This run uses the IHP SG13G2 PDK with a modified .lib file. The gates' delay, capacitance and power values were changed, so the results differ from those of the original IHP SG13G2. The other PDK files (.lef, .gds, wire RC) are unchanged.

$ cat src/rtl/regfile_wr_arbiter.sv
// Register-file write arbiter: round-robin between pipeline writeback and debug loader,
// plus a full register dump sequencer. Define REGARB_ZERO_FILTER_EN to drop writes to x0.
module regfile_wr_arbiter #(
    parameter int NUM_REGS = 32
) (
    input  logic        CLK,
    input  logic        RESET,
    input  logic        I_WB_VALID,
    input  logic [4:0]  I_WB_RD,
    input  logic [31:0] I_WB_DATA,
    output logic        O_WB_READY,
    input  logic        I_DBG_VALID,
    input  logic [4:0]  I_DBG_RD,
    input  logic [31:0] I_DBG_DATA,
    output logic        O_DBG_READY,
    input  logic        I_DUMP_START,
    output logic        O_DUMP_BUSY,
    output logic        O_DUMP_VALID,
    output logic [4:0]  O_DUMP_IDX,
    output logic [31:0] O_DUMP_DATA,
    output logic [4:0]  O_REGMEM_RD,
    output logic [31:0] O_REGMEM_WRITE_DATA,
    output logic        O_REGMEM_REGWR,
    output logic [4:0]  O_REGMEM_RS,
    input  logic [31:0] I_REGMEM_READ_DATA_1
);

    typedef enum logic [1:0] {
        S_IDLE  = 2'd0,
        S_FLUSH = 2'd1,
        S_SCAN  = 2'd2,
        S_DRAIN = 2'd3
    } state_t;

    localparam logic [4:0] LAST_IDX = 5'(NUM_REGS - 1);

    state_t      r_state;
    logic        r_ptr;          // 0: writeback has priority, 1: debug has priority
    logic [4:0]  r_cnt;
    logic        r_busy;
    logic        r_dump_valid;
    logic [4:0]  r_dump_idx;
    logic [31:0] r_dump_data;
    logic        r_regwr;
    logic [4:0]  r_rd;
    logic [31:0] r_wdata;

    logic        w_open;
    logic        w_wb_gnt;
    logic        w_dbg_gnt;
    logic        w_acc;
    logic        w_wr_en;
    logic [4:0]  w_rd;
    logic [31:0] w_data;

    // Grants only open in IDLE and not on the cycle a dump is requested.
    always_comb begin
        w_open    = (r_state == S_IDLE) && !I_DUMP_START;
        w_wb_gnt  = w_open && I_WB_VALID && (!I_DBG_VALID || !r_ptr);
        w_dbg_gnt = w_open && I_DBG_VALID && (!I_WB_VALID || r_ptr);
        w_acc     = w_wb_gnt || w_dbg_gnt;
        w_rd      = w_wb_gnt ? I_WB_RD : I_DBG_RD;
        w_data    = w_wb_gnt ? I_WB_DATA : I_DBG_DATA;
`ifdef REGARB_ZERO_FILTER_EN
        w_wr_en   = w_acc && (w_rd != 5'd0);
`else
        w_wr_en   = w_acc;
`endif
    end

    assign O_WB_READY  = w_wb_gnt;
    assign O_DBG_READY = w_dbg_gnt;

    always_ff @(posedge CLK) begin
        if (!RESET) begin
            r_regwr <= 1'b0;
            r_rd    <= 5'd0;
            r_wdata <= 32'd0;
            r_ptr   <= 1'b0;
        end else begin
            r_regwr <= w_wr_en;
            if (w_wr_en) begin
                r_rd    <= w_rd;
                r_wdata <= w_data;
            end
            if (w_acc)
                r_ptr <= w_wb_gnt;
        end
    end

    // Dump sequencer; FLUSH gives the last registered write one edge to land in the file.
    always_ff @(posedge CLK) begin
        if (!RESET) begin
            r_state      <= S_IDLE;
            r_cnt        <= 5'd0;
            r_busy       <= 1'b0;
            r_dump_valid <= 1'b0;
            r_dump_idx   <= 5'd0;
            r_dump_data  <= 32'd0;
        end else begin
            case (r_state)
                S_IDLE: begin
                    r_dump_valid <= 1'b0;
                    if (I_DUMP_START) begin
                        r_state <= S_FLUSH;
                        r_busy  <= 1'b1;
                    end
                end
                S_FLUSH: begin
                    r_cnt   <= 5'd0;
                    r_state <= S_SCAN;
                end
                S_SCAN: begin
                    r_dump_data  <= I_REGMEM_READ_DATA_1;
                    r_dump_idx   <= r_cnt;
                    r_dump_valid <= 1'b1;
                    r_cnt        <= r_cnt + 5'd1;
                    if (r_cnt == LAST_IDX)
                        r_state <= S_DRAIN;
                end
                S_DRAIN: begin
                    r_dump_valid <= 1'b0;
                    r_busy       <= 1'b0;
                    r_state      <= S_IDLE;
                end
                default: r_state <= S_IDLE;
            endcase
        end
    end

    assign O_REGMEM_RS         = (r_state == S_SCAN) ? r_cnt : 5'd0;
    assign O_REGMEM_RD         = r_rd;
    assign O_REGMEM_WRITE_DATA = r_wdata;
    assign O_REGMEM_REGWR      = r_regwr;
    assign O_DUMP_BUSY         = r_busy;
    assign O_DUMP_VALID        = r_dump_valid;
    assign O_DUMP_IDX          = r_dump_idx;
    assign O_DUMP_DATA         = r_dump_data;

endmodule
$ cat config.mk
export PLATFORM = ihp-sg13g2
export DESIGN_NAME = regfile_wr_arbiter
export DESIGN_NICKNAME = d
export VERILOG_FILES = /design/src/rtl/regfile_wr_arbiter.sv
export SDC_FILE = /design/constraint.sdc
export NUM_CORES = 1
export LEC_CHECK = 0
export BUFFER_PORTS_ARGS = -buffer_cell sg13g2_buf_4
export CAP_MARGIN = 10
export CORE_UTILIZATION = 40
export DETAILED_ROUTE_END_ITERATION = 8
export GPL_ROUTABILITY_DRIVEN = 0
export LIB_FILES = /design/modified/sg13g2_stdcell_typ_1p20V_25C.lib
export PLACE_DENSITY = 0.65
export SETUP_SLACK_MARGIN = 0.05
export SLEW_MARGIN = 5
export SYNTH_ARGS = -nofsm -noshare
export SYNTH_HDL_FRONTEND = slang
export SYNTH_SLANG_ARGS = --single-unit
$ cat constraint.sdc
create_clock -name CLK -period 2.3 [get_ports CLK]
set_input_delay 0.46 -clock CLK [delete_from_list [all_inputs] [get_ports CLK]]
set_output_delay 0.46 -clock CLK [all_outputs]
set_load 0.05 [all_outputs]
$ cat ihp-sg13g2_excerpts/config.mk
# From ihp-sg13g2/config.mk (excerpt)
# A value set with ?= is a default, which the design's own settings replace.
export DONT_USE_CELLS += \
sg13g2_lgcp_1 \
sg13g2_sighold \
sg13g2_slgcp_1 \
sg13g2_dfrbp_2
export IO_PLACER_V ?= Metal2
export IO_PLACER_H ?= Metal3
export MIN_ROUTING_LAYER    ?= Metal2
export MAX_ROUTING_LAYER    ?= Metal5
$ cat ihp-sg13g2_excerpts/tech.lef
# From ihp-sg13g2/lef/sg13g2_tech.lef (excerpt)
LAYER Metal2
  TYPE ROUTING ;
  DIRECTION VERTICAL ;
  PITCH 0.48 ;
  WIDTH 0.20 ;
END Metal2
LAYER Metal3
  TYPE ROUTING ;
  DIRECTION HORIZONTAL ;
  PITCH 0.42 ;
  WIDTH 0.20 ;
END Metal3
LAYER Metal4
  TYPE ROUTING ;
  DIRECTION VERTICAL ;
  PITCH 0.48 ;
  WIDTH 0.20 ;
END Metal4
LAYER Metal5
  TYPE ROUTING ;
  DIRECTION HORIZONTAL ;
  PITCH 0.42 ;
  WIDTH 0.20 ;
END Metal5
# From ihp-sg13g2/lef/sg13g2_stdcell.lef (excerpt)
SITE CoreSite
  CLASS CORE ;
  SIZE 0.48 BY 3.78 ;
END CoreSite
$ cat ihp-sg13g2_excerpts/setRC.tcl
# From ihp-sg13g2/setRC.tcl (excerpt)
# Resistance in kohm and capacitance in pF, per um of wire. Final timing uses extracted values instead.
set_layer_rc -layer Metal2 -resistance 2.53519E-03 -capacitance 1.69121E-04
set_layer_rc -layer Metal3 -resistance 1.54329E-03 -capacitance 1.82832E-04
set_layer_rc -layer Metal4 -resistance 6.31424E-04 -capacitance 1.66454E-04
set_layer_rc -layer Metal5 -resistance 6.84051E-04 -capacitance 8.57431E-05
set_wire_rc -signal -resistance 2.07259E-03 -capacitance 1.73072E-04
set_wire_rc -clock -resistance 2.48603E-03 -capacitance 1.44812E-04
$ cat ihp-sg13g2_excerpts/modified/cells.lib
/* modified .lib: these are not the original PDK's values */
/* An excerpt, not the whole library; the values are the modified ones that the flow read. Cells:
   for some kinds of gate, the type with the most instances after synthesis of run 1. Some cells of
   the worst setup path after synthesis of run 1 are included. Delay tables are given for some arcs
   of that path, cut to the rows and columns near its slews and loads. The other tables are samples,
   cut to their first index points. Other cells, attributes and tables are omitted. */
/* /design/modified/sg13g2_stdcell_typ_1p20V_25C.lib (modified) */
library (sg13g2_stdcell_typ_1p20V_25C) {
  delay_model : table_lookup;
  capacitive_load_unit (1,pf);
  leakage_power_unit : "1pW";
  time_unit : "1ns";
  voltage_unit : "1V";
  nom_voltage : 1.2;
  power_lut_template (POWER_7x7ds1) {
    variable_1 : input_transition_time;
    variable_2 : total_output_net_capacitance;
  }
  lu_table_template (TIMING_DELAY_7x7ds1) {
    variable_1 : input_net_transition;
    variable_2 : total_output_net_capacitance;
  }
  power_lut_template (passive_POWER_7x1ds1) {
    variable_1 : input_transition_time;
  }
  cell (sg13g2_a21oi_1) {
    area : 9.072;
    cell_leakage_power : 119.056;
    pin (Y) {
      direction : "output";
      function : "!((A1*A2)+B1)";
      max_capacitance : 0.3;
      timing () {
        related_pin : "A1";
        timing_sense : negative_unate;
        timing_type : combinational;
        cell_rise (TIMING_DELAY_7x7ds1) {
          index_1 ("0.0186, 0.0966");
          index_2 ("0.001, 0.0234, 0.039");
          values ( \
            "0.0534776, 0.203721, 0.306359", \
            "0.0828185, 0.240725, 0.343846" \
          );
        }
      }
      internal_power () {
        related_pin : "B1";
        rise_power (POWER_7x7ds1) {
          index_1 ("0.0186, 0.0966, 0.174");
          index_2 ("0.001, 0.0234, 0.039");
          values ( \
            "0.00308669, 0.00370255, 0.00364574", \
            "0.00300488, 0.00336001, 0.00342612", \
            "0.00321684, 0.00325465, 0.00333655" \
          );
        }
      }
    }
    pin (A1) {
      direction : "input";
      capacitance : 0.00277281;
      rise_capacitance : 0.00274705;
      fall_capacitance : 0.00279857;
    }
    pin (A2) {
      direction : "input";
      capacitance : 0.00280553;
      rise_capacitance : 0.00284815;
      fall_capacitance : 0.00276291;
    }
    pin (B1) {
      direction : "input";
      capacitance : 0.00264803;
      rise_capacitance : 0.0027129;
      fall_capacitance : 0.00258317;
    }
  }
  cell (sg13g2_and2_1) {
    area : 9.072;
    cell_leakage_power : 137.61;
    pin (X) {
      direction : "output";
      function : "(A*B)";
      max_capacitance : 0.3;
      timing () {
        related_pin : "A";
        timing_sense : positive_unate;
        timing_type : combinational;
        cell_rise (TIMING_DELAY_7x7ds1) {
          index_1 ("0.0186, 0.0966, 0.174");
          index_2 ("0.001, 0.0234");
          values ( \
            "0.0841978, 0.171554", \
            "0.125079, 0.213671", \
            "0.151906, 0.241548" \
          );
        }
      }
    }
    pin (A) {
      direction : "input";
      capacitance : 0.00203405;
      rise_capacitance : 0.0020355;
      fall_capacitance : 0.00203259;
    }
    pin (B) {
      direction : "input";
      capacitance : 0.0020289;
      rise_capacitance : 0.0020716;
      fall_capacitance : 0.00198619;
    }
  }
  cell (sg13g2_buf_1) {
    area : 7.2576;
    cell_leakage_power : 232.769;
    pin (X) {
      direction : "output";
      function : "A";
      max_capacitance : 0.3;
      timing () {
        related_pin : "A";
        timing_sense : positive_unate;
        timing_type : combinational;
        cell_rise (TIMING_DELAY_7x7ds1) {
          index_1 ("0.0186, 0.0966, 0.174");
          index_2 ("0.039, 0.0648, 0.108");
          values ( \
            "0.263759, 0.38316, 0.582609", \
            "0.320172, 0.439385, 0.63914", \
            "0.355809, 0.475223, 0.67471" \
          );
        }
      }
    }
    pin (A) {
      direction : "input";
      capacitance : 0.00183335;
      rise_capacitance : 0.00185711;
      fall_capacitance : 0.00180958;
    }
  }
  cell (sg13g2_dfrbpq_1) {
    area : 48.9888;
    cell_leakage_power : 587.093;
    pin (Q) {
      direction : "output";
      function : "IQ";
      max_capacitance : 0.3;
      timing () {
        related_pin : "CLK";
        timing_sense : non_unate;
        timing_type : rising_edge;
        cell_rise (TIMING_DELAY_7x7ds1) {
          index_1 ("0.0186, 0.0966");
          index_2 ("0.001, 0.0234, 0.039");
          values ( \
            "0.27042, 0.383292, 0.458229", \
            "0.335418, 0.449284, 0.524422" \
          );
        }
      }
    }
    pin (CLK) {
      direction : "input";
      capacitance : 0.00246502;
      rise_capacitance : 0.00264272;
      fall_capacitance : 0.00225769;
      internal_power () {
        rise_power (passive_POWER_7x1ds1) {
          index_1 ("0.0186, 0.0966, 0.174");
          values ( \
            "0.0159074, 0.0153511, 0.0153891" \
          );
        }
      }
    }
    pin (D) {
      direction : "input";
      capacitance : 0.00126346;
      rise_capacitance : 0.00125448;
      fall_capacitance : 0.00127245;
    }
    pin (RESET_B) {
      direction : "input";
      capacitance : 0.00452713;
      rise_capacitance : 0.00453597;
      fall_capacitance : 0.00451976;
    }
    ff (IQ,IQN) {
      clear : "RESET_B'";
      clocked_on : "CLK";
      next_state : "D";
    }
  }
  cell (sg13g2_inv_1) {
    area : 5.4432;
    cell_leakage_power : 99.5451;
    pin (Y) {
      direction : "output";
      function : "!(A)";
      max_capacitance : 0.3;
      timing () {
        related_pin : "A";
        timing_sense : negative_unate;
        timing_type : combinational;
        cell_rise (TIMING_DELAY_7x7ds1) {
          index_1 ("0.0966, 0.174, 0.3294");
          index_2 ("0.001, 0.0234");
          values ( \
            "0.0418251, 0.133748", \
            "0.0519323, 0.169082", \
            "0.0645225, 0.223741" \
          );
        }
      }
    }
    pin (A) {
      direction : "input";
      capacitance : 0.00275275;
      rise_capacitance : 0.00280243;
      fall_capacitance : 0.00270308;
    }
  }
  cell (sg13g2_nand2_1) {
    area : 7.2576;
    cell_leakage_power : 97.4947;
    pin (Y) {
      direction : "output";
      function : "!(A*B)";
      max_capacitance : 0.3;
      internal_power () {
        related_pin : "B";
        rise_power (POWER_7x7ds1) {
          index_1 ("0.0186, 0.0966, 0.174");
          index_2 ("0.001, 0.0234");
          values ( \
            "0.00249359, 0.0026822", \
            "0.00229858, 0.00250818", \
            "0.0024473, 0.00242935" \
          );
        }
      }
    }
    pin (A) {
      direction : "input";
      capacitance : 0.00277049;
      rise_capacitance : 0.00281053;
      fall_capacitance : 0.00273045;
    }
    pin (B) {
      direction : "input";
      capacitance : 0.002859;
      rise_capacitance : 0.00297219;
      fall_capacitance : 0.00274579;
    }
  }
  cell (sg13g2_nand3_1) {
    area : 9.072;
    pin (Y) {
      direction : "output";
      function : "!(A*B*C)";
      max_capacitance : 0.3;
      timing () {
        related_pin : "B";
        timing_sense : negative_unate;
        timing_type : combinational;
        cell_fall (TIMING_DELAY_7x7ds1) {
          index_1 ("0.0186, 0.0966, 0.174");
          index_2 ("0.001, 0.0234");
          values ( \
            "0.0869031, 0.307488", \
            "0.12926, 0.363596", \
            "0.157192, 0.415016" \
          );
        }
      }
    }
    pin (A) {
      direction : "input";
      capacitance : 0.00276458;
      rise_capacitance : 0.00279911;
      fall_capacitance : 0.00273005;
    }
    pin (B) {
      direction : "input";
      capacitance : 0.00288911;
      rise_capacitance : 0.00299031;
      fall_capacitance : 0.00278791;
    }
    pin (C) {
      direction : "input";
      capacitance : 0.00286;
      rise_capacitance : 0.00297624;
      fall_capacitance : 0.00274377;
    }
  }
  cell (sg13g2_nor2_1) {
    area : 7.2576;
    cell_leakage_power : 94.5328;
    pin (Y) {
      direction : "output";
      function : "!(A+B)";
      max_capacitance : 0.3;
    }
    pin (A) {
      direction : "input";
      capacitance : 0.00301027;
      rise_capacitance : 0.00298206;
      fall_capacitance : 0.00303849;
    }
    pin (B) {
      direction : "input";
      capacitance : 0.00288987;
      rise_capacitance : 0.00296284;
      fall_capacitance : 0.00281689;
    }
  }
  cell (sg13g2_nor3_2) {
    area : 16.3296;
    pin (Y) {
      direction : "output";
      function : "!(A+B+C)";
      max_capacitance : 0.6;
      timing () {
        related_pin : "C";
        timing_sense : negative_unate;
        timing_type : combinational;
        cell_rise (TIMING_DELAY_7x7ds1) {
          index_1 ("0.0186, 0.0966");
          index_2 ("0.001, 0.0468");
          values ( \
            "0.0546315, 0.299161", \
            "0.0820423, 0.33375" \
          );
        }
      }
    }
    pin (A) {
      direction : "input";
      capacitance : 0.00570209;
      rise_capacitance : 0.00563697;
      fall_capacitance : 0.00576722;
    }
    pin (B) {
      direction : "input";
      capacitance : 0.00569428;
      rise_capacitance : 0.00569265;
      fall_capacitance : 0.00569591;
    }
    pin (C) {
      direction : "input";
      capacitance : 0.00551613;
      rise_capacitance : 0.00568572;
      fall_capacitance : 0.00534653;
    }
  }
  cell (sg13g2_o21ai_1) {
    area : 9.072;
    cell_leakage_power : 149.435;
    pin (Y) {
      direction : "output";
      function : "!((A1+A2)*B1)";
      max_capacitance : 0.3;
      timing () {
        related_pin : "A1";
        timing_sense : negative_unate;
        timing_type : combinational;
        cell_rise (TIMING_DELAY_7x7ds1) {
          index_1 ("0.0186, 0.0966");
          index_2 ("0.001, 0.0234");
          values ( \
            "0.102267, 0.342149", \
            "0.145883, 0.391729" \
          );
        }
      }
    }
    pin (A1) {
      direction : "input";
      capacitance : 0.00286582;
      rise_capacitance : 0.00294455;
      fall_capacitance : 0.00278708;
    }
    pin (A2) {
      direction : "input";
      capacitance : 0.00283951;
      rise_capacitance : 0.00299841;
      fall_capacitance : 0.00268061;
    }
    pin (B1) {
      direction : "input";
      capacitance : 0.00272819;
      rise_capacitance : 0.00280468;
      fall_capacitance : 0.00265169;
    }
  }
  cell (sg13g2_tiehi) {
    area : 7.2576;
    cell_leakage_power : 55.7435;
    pin (L_HI) {
      direction : "output";
      function : "1";
    }
  }
  cell (sg13g2_xor2_1) {
    area : 14.5152;
    cell_leakage_power : 256.896;
    pin (X) {
      direction : "output";
      function : "(A^B)";
      max_capacitance : 0.3;
      timing () {
        related_pin : "A";
        timing_sense : non_unate;
        timing_type : combinational;
        cell_rise (TIMING_DELAY_7x7ds1) {
          index_1 ("0.0186, 0.0966");
          index_2 ("0.001, 0.0234");
          values ( \
            "0.0927874, 0.301254", \
            "0.137997, 0.353552" \
          );
        }
      }
    }
    pin (A) {
      direction : "input";
      capacitance : 0.00494093;
      rise_capacitance : 0.00499974;
      fall_capacitance : 0.00488212;
    }
    pin (B) {
      direction : "input";
      capacitance : 0.00441662;
      rise_capacitance : 0.00448642;
      fall_capacitance : 0.00434683;
    }
  }
}
Results with the modified .lib:
# Use of the excerpt's cells after synthesis of run 1
# synth_cell_usage
cell_type	count	total_area_um2
a21oi_1	119	1079.6
nand2_1	111	805.6
dfrbpq_1	85	4164.0
o21ai_1	43	390.1
buf_1	22	159.7
nor2_1	12	87.1
and2_1	7	63.5
inv_1	6	32.7
nand3_1	5	45.4
nor3_2	1	16.3
xor2_1	1	14.5
tiehi	1	7.3
other types (10)	31	391.8
total	444	7257.5

# Worst setup path after synthesis of run 1, arc by arc
# No wires, ideal clock.
# synth_launch
kind	in2out
input_arrival_ns	0.4600
# synth_arcs
cell_type	pins	edge_in_out	in_slew_ns	load_pF	cell_delay_ns
nor3_2	C->Y	fall->rise	0.0000	0.0060	0.0745
nand3_1	B->Y	rise->fall	0.0954	0.0074	0.1953
inv_1	A->Y	fall->rise	0.1488	0.0068	0.0770
buf_1	A->X	rise->rise	0.0621	0.0744	0.4590
# synth_path_end
arrival_ns	1.2658
required_time_ns	1.8400
path_slack_ns	0.5742

Results with the modified .lib:
==> results of run 1 <==
[timing repair]
item | CTS | global route
setup buffers | 0 | 6
resized for setup | 5 | 1
endpoints found under the setup margin | 6 | 2
pin swaps | 1 | 1
[worst max-delay path by stage]
stage | to | slack [ps] | cells after the start | start
3_5_place_dp | O_REGMEM_WRITE_DATA[6] | 230 | 7 | I_DUMP_START
3_3_place_gp | O_DUMP_DATA[29] | 250 | 5 | r_state[1]
5_1_grt | O_WB_READY | 60 | 4 | r_state[1]
2_1_floorplan | O_WB_READY | 570 | 4 | I_DUMP_START
4_1_cts | O_WB_READY | 60 | 4 | r_state[0]
6_report | O_REGMEM_RS[3] | 220 | 3 | r_state[1]
[final cells by class]
cell class              count  area [sq um]  area share
clock buffers              17           392      0.0348
clock inverters            11          59.9     0.00531
inverters                   6          34.5     0.00306
multi-input cells         313          2650       0.235
flip-flops and latches     85          4170       0.370
tie cells                  85           617      0.0548
repair buffers            261          3350       0.297
[metrics by stage]
step                hold WS, ps  std cells  area (sq um)  setup WS, ps
detailed placement          479        744         10700           232
global placement            466        744         10700           254
finish                      165        778         11300           224
global route                113        778         11300          60.7
floorplan                   468        528          7870           574
CTS                         141        772         11200          63.9
[registers in the layout, summed over array words and instances (netlist names), 2 cells and up]
name,count
O_REGMEM_WRITE_DATA,32
r_cnt,5
O_DUMP_IDX,5
O_DUMP_DATA,32
O_REGMEM_RD,5
r_state,2
[Yosys cell counts, types with 2 or more instances]
| cell | n | share of area |
|---|---|---|
| buf_8 | 4 | 0.013 |
| o21ai_1 | 43 | 0.054 |
| a22oi_1 | 2 | 0.0030 |
| dfrbpq_1 | 85 | 0.57 |
| nor2_1 | 12 | 0.012 |
| nand3_1 | 5 | 0.0063 |
| nor2b_1 | 5 | 0.0063 |
| nand2b_1 | 3 | 0.0038 |
| a21oi_1 | 119 | 0.15 |
| inv_1 | 6 | 0.0045 |
| buf_1 | 22 | 0.022 |
| buf_4 | 7 | 0.014 |
| buf_2 | 6 | 0.0075 |
| nand2_1 | 111 | 0.11 |
| and2_1 | 7 | 0.0088 |
[power groups by stage]
stage / sequential [mW] / clock [mW] / combinational (mW)
2_1_floorplan: 3.23 / 0 / 0.172
3_3_place_gp: 3.10 / 0 / 0.567
3_5_place_dp: 3.11 / 0 / 0.572
4_1_cts: 3.05 / 0.993 / 0.577
5_1_grt: 3.05 / 1.05 / 0.621
6_report: 3.05 / 0.961 / 0.579
[routing by layer]
metal	global-route usage	vias up	routed length, um
Metal5	0	-	0
Metal2	0.232	1761	10800
Metal4	0.00142	0	254
Metal1	-	2134	-
Metal3	0.135	39	7980
[logic make-up after synthesis]
group	count (synthesis)
xor gates and xnor gates	1
DFF	85
buffers and inverters	45
and+or+nand+nor	148
other	1
AOI/OAI and AO/OA	164
[worst max-delay path, cell delays in order, from the launching register on]
cell and delay [ps]:
dfrbpq_1 380, nor2b_2 260, and2_1 190, buf_4 230
==> metrics list, run 1 <==
* Std cell rows: 35
- R2r startpoint: r_state[0]
- The repair_antennas step left the layout with diodes totalling 0.
- The floorplan step set the die width to around 170 um.
- Summed over all layers, the routed wires come to roughly 19,000 um.
- Sequential fraction of the synthesis area: 0.574
- The checks that failed: fanout limit.
- Clock tree root buffer cell: buf_4
- Tot Pwr: around 4.6 mW
- Portion of total power attributed to sequential cells: 0.665
* Xor/xnor cell area share of the yosys netlist: 0.00200
- TritonCTS clock tree: built
* Crit share post-route: 0.903
- Data arrival time of the worst path: ~1600 ps
* Clock group share of total power: 0.209
* Global-route usage over all layers: 0.0895
- Maximum Capacitance Violations: 0
- The later pin in the worst-skew pair is clocked with a latency of ~560 ps.
- Worst hold path endpoint: O_DUMP_DATA[1]
* Worst reg2reg path endpoint: O_REGMEM_WRITE_DATA[6]
* Length in cells of the worst reg-to-reg path: 7
- The total overflow left after global routing is 0.
- The tightest min-delay check is of the input pin to register type.
- Clock transition at the registers of the reported paths: about 60 ps
- Routed WL per cell: around 24 um
- Count of nets left with antenna violations after detail routing: 0
- In this run, synthesis produced a sequential element count of 85.
- At the end of the flow, the number of nets in the layout was between 800 and 900.
- H-Tree Depth: 4
- TritonCTS created 17 clock buffers.
- Synthesis produced about 440 cells.
* Bufs on Longest Clock Path: 2
- Fill cells in the final layout number between 900 and 1,000.
- Final Hold Fails: 0
* Unrepaired setup endpoints after global routing: false
* Result of the run: finished with violations
* Fraction of the mapped netlist area in simple logic gates: 0.157
- Most frequent standard cell in the layout excluding fill and tap cells: buf_4
- Mux share of post-synthesis cell area: 0
- Initial cell density of the core: 0.408
- Warning count from the yosys run: 1
* Worst setup slack for register-to-register paths: 280 ps
- In this run the power density over the cells is approximately 410 mW/mm^2.
- Compared with the post-synthesis result, the final layout area differs by 55.2%.
- In this run the power spent charging and discharging nets is 701 uW.
- In this run the vertical extent of the chip is about 170 um.
- The share of the synthesized area in compound gates (AO/OA/AOI/OAI) is 0.205.
- Adding up every negative setup slack in the final design gives 0 ps.
- Total DRC errors in the routed layout: 0
- The count of buffers added on input and output ports is slightly below 200.
- Final critical delay including setup and external delays: just over 2000 ps
- Via count: 3,934
- For this design the static power due to leakage is 587 nW.
- Synthesis instantiated 22 different standard cells from the library.
* Hold wc startpoint: I_REGMEM_READ_DATA_1[1]
- The clock arrives with approximately 6.5 ps of skew.
- After synthesis, the mean cell area works out to roughly 16 sq um.
- Transition at the pin with the smallest max-transition slack: approximately 330 ps
- The worst-case IR drop observed on VDD is around 9 mV.
- After synthesis, the largest family of logic cells by area is compound AO/OA/AOI/OAI gates.
- At the worst endpoint, the required time is 1840 ps.
* Switching part of the total: 0.153
- Entering global routing, the biggest net connects 17 pins.
* Number of antenna violations at the first check in global routing: 0
* Post-Syn Area: around 0.0073 sq mm
- TritonCTS sink count: 85
- Core Box Area: 0.0178 sq mm
- Among all flip-flop cells after synthesis, the most frequent one is dfrbpq_1.
* Global-route wire length before repair: about 29,000 um
* Largest driver fanout on the critical path: 8
* Most frequent cells in the layout: 193 x buf_4, 119 x a21oi_1, 111 x nand2_1
- By startpoint and endpoint, the worst setup path is classified as register to output port.
- Along the worst hold path, the cell count comes to 3.
* Achievable frequency: roughly 480 MHz
- Of the cells placed in the final design, the portion with a size suffix greater than 1 is 0.283.
- For this floorplan the total number of well-tap instances is 0.
- Before antenna repair, the detailed router went through 4 iterations.
- Worst max-slew margin expressed relative to the limit: 0.868
- Internal cell power: a little under 4 mW
* Number of max-slew violations in the final report: 0
- The worst setup path is captured at an output port.
* Vias in the first global route: just over 4,000
- CTS hold repair buffers: 0
- After the first detailed-routing iteration, the DRC count stood at about 160.
- Of the total power, combinational logic draws 0.126.
- Setup violations remaining at the end of the flow were counted as 0.
- The max-fanout violation count came to 1.
* Critical path launch point type: register
* Via count normalized by instance count: about 5.1
- The die covers between 0.02 and 0.03 sq mm.
* Fraction of the core area covered by cells at the end of the flow: 0.634
- I/O Pins: 195
- Detailed placement finished with a half-perimeter wire length of between 15,000 and 20,000 um.
Power figures use the tool's default switching activity.
==> run 2: changes to the inputs <==
==> constraint.sdc (replaced) <==
create_clock -name CLK -period 2.3 [get_ports CLK]
set_input_delay 0.69 -clock CLK [delete_from_list [all_inputs] [get_ports CLK]]
set_output_delay 0.69 -clock CLK [all_outputs]
set_load 0.05 [all_outputs]
Results with the modified .lib:
==> metrics list, run 2 (synthesized netlist as in run 1, its figures left out) <==
* CTS hold repair buffers: 0
- Across every metal layer, demand over resource in global routing totals 0.0906.
- Clock tree root buffer cell: buf_4
- Summed over all cells, the static leakage comes to between 500 and 600 nW.
- Congestion Overflow GR: 0
- Die extent in y: 170 um
- Achievable frequency: around 430 MHz
- Kind of critical path: register to output port
- The final reports fail on fanout limit, setup timing.
- The final route contains 4,055 vias.
- For the finished layout, the period the worst path requires is 2350 ps.
- The initial utilization of the core area, before any placement, comes to 0.408.
- The routed design has 19,400 um of wire.
- In this run the deepest clock path goes through 2 buffers.
* Final Hold Fails: 0
- After routing the design area is 0.0114 sq mm.
- Setup repair after global routing could not meet its margin everywhere.
- Worst slack at placement: -151 ps
* Maximum Capacitance Violations: 0
* Tap cell instance count: 0
* Worst max-slew margin expressed relative to the limit: 0.864
- Power density relative to cell area: roughly 400 mW/mm^2
- The run finished, with violations left.
- Std cell rows: 35
* Layout-stage area growth over the synthesis result: 57.6%
- Data required time of the critical path: roughly 1600 ps
* Most frequent standard cell in the layout excluding fill and tap cells: buf_4
- The floorplan step defined a die boundary enclosing 0.0288 sq mm.
- Crit path capture type: output port
- Clock tree synthesis inserted a total of 17 buffers.
- DR iter-0 viols: between 150 and 200
* Number of buffers added on ports: 194
* Largest driver fanout on the critical path: 5
- around 200 I/O pins were placed.
* Number of max-slew violations in the final report: 0
* Routed WL per cell: between 20 and 25 um
- Total DRC errors in the routed layout: 0
- The first global-routing pass estimated ~29,000 um of wire.
- The net count of the finished layout is 895.
- The via count of the first global-routing pass came to roughly 4,100.
- Transition at the pin with the smallest max-transition slack: roughly 340 ps
- The count of nets left with antenna violations once routing finished came out at 0.
- The die is between 150 and 200 um wide.
- TritonCTS sink count: between 80 and 90
* Total inserted antenna cells: 0
- Once layout is complete, the utilization of the core stands at 0.643.
- The tightest min-delay check is of the input pin to register type.
- Once detailed placement completed, the half-perimeter wirelength came to 16,000 um.
* Worst Setup Slack, final: -46.4 ps
* Number of max-fanout violations in the final report: 1
- The first TritonRoute pass finished after 4 iterations.
- For the worst setup path, the data arrival time is approximately 1700 ps.
- For the final database, setup skew stands at approximately 6.3 ps.
- VDD sags by at most roughly 15 mV.
- Critical path launch point type: register
- Source-to-sink clock delay at the later pin of the worst-skew pair: roughly 550 ps
- Counting the fill cells in the layout gives just over 900.
* Most frequent cells in the layout: 188 x buf_4, 119 x a21oi_1, 111 x nand2_1
- The number of placed instances, taps included, is between 700 and 800.
- After detailed routing, the number of vias per cell comes to 5.11.
- TritonCTS clock tree: built
- The initial antenna violation count came to 0.
- The sequential cells in the finished layout cover a total of about 0.0042 sq mm.
- On the final layout, the worst hold slack is between 400 and 500 ps.
* Area post-placement: between 0.01 and 0.015 sq mm
- Summing all multi-input logic gate instances after layout gives between 0.002 and 0.003 sq mm.
- In the finished design, the share of the clock period the worst path needs comes to 1.02.
- Clock transition at the registers of the reported paths: 70 ps
- Layout cell share with drive strength beyond 1: 0.288
* Core Box Area: around 0.018 sq mm
* H-Tree Depth: 4
- Post-Layout Cell Count: ~790
- Pin count of the biggest net entering global routing: 17
- Setup violation total in the final timing report: 4
==> run 2: changes by cell type in the layout (fill, tap and decap cells not counted) <==
cell / previous run / this run
buf_8: 17 / 22
buf_4: 193 / 188
buf_1: 62 / 73
dfrbpq_2: 1 / 2
and2_1: 7 / 4
buf_2: 5 / 9
and2_2: 0 / 3
dfrbpq_1: 84 / 83
==> run 2: worst paths after layout <==
| path | slack (ps) | depth (start not counted) | to | startpoint |
|---|---|---|---|---|
| worst max-delay path | -50 | 4 | O_REGMEM_RS[4] | r_state[1] |
| worst min-delay path | 400 | 3 | O_DUMP_DATA[25] | I_REGMEM_READ_DATA_1[25] |
| worst max register to register | 220 | 10 | O_DUMP_DATA[31] | r_state[1] |
| worst min register to register | 510 | 2 | O_REGMEM_WRITE_DATA[31] | O_REGMEM_WRITE_DATA[31] |
==> run 2: cell type report <==
cell class / instances / share of cell area
clock buffers: 17 / 0.0343
clock inverters: 11 / 0.00524
inverters: 6 / 0.00301
multi-input cells: 313 / 0.232
flip-flops and latches: 85 / 0.364
tie cells: 85 / 0.0539
repair buffers: 276 / 0.307
==> run 2: worst max-delay path: stages, from the launching register on <==
cell,delay (ps)
dfrbpq_2,370
nor2b_2,210
buf_2,190
and2_2,170
buf_8,170
==> run 2: power by group <==
| part | internal (mW) | switching [mW] |
|---|---|---|
| sequential | 3.02 | 0.0318 |
| combinational | 0.272 | 0.315 |
| clock | 0.603 | 0.364 |
| total | 3.89 | 0.711 |
==> run 2: metrics by stage <==
step	setup TNS, ps	power, mW
3_3_place_gp	0	3.67
3_5_place_dp	-810	3.68
2_1_floorplan	0	3.40
4_1_cts	0	4.64
6_report	-124	4.61
5_1_grt	-642	4.75
==> run 2: repair_timing <==
action,in CTS,in global routing
resized for setup,13,5
setup buffers,13,8
setup endpoints to repair,7,11
pin swaps,1,1
==> run 2: metal layers <==
layer   routed length [um]  global-route usage  up-vias
Metal3                8120               0.135       71
Metal5                   1                   0        -
Metal4                 493             0.00206        2
Metal1                   -                   -     2168
Metal2               10800               0.237     1814
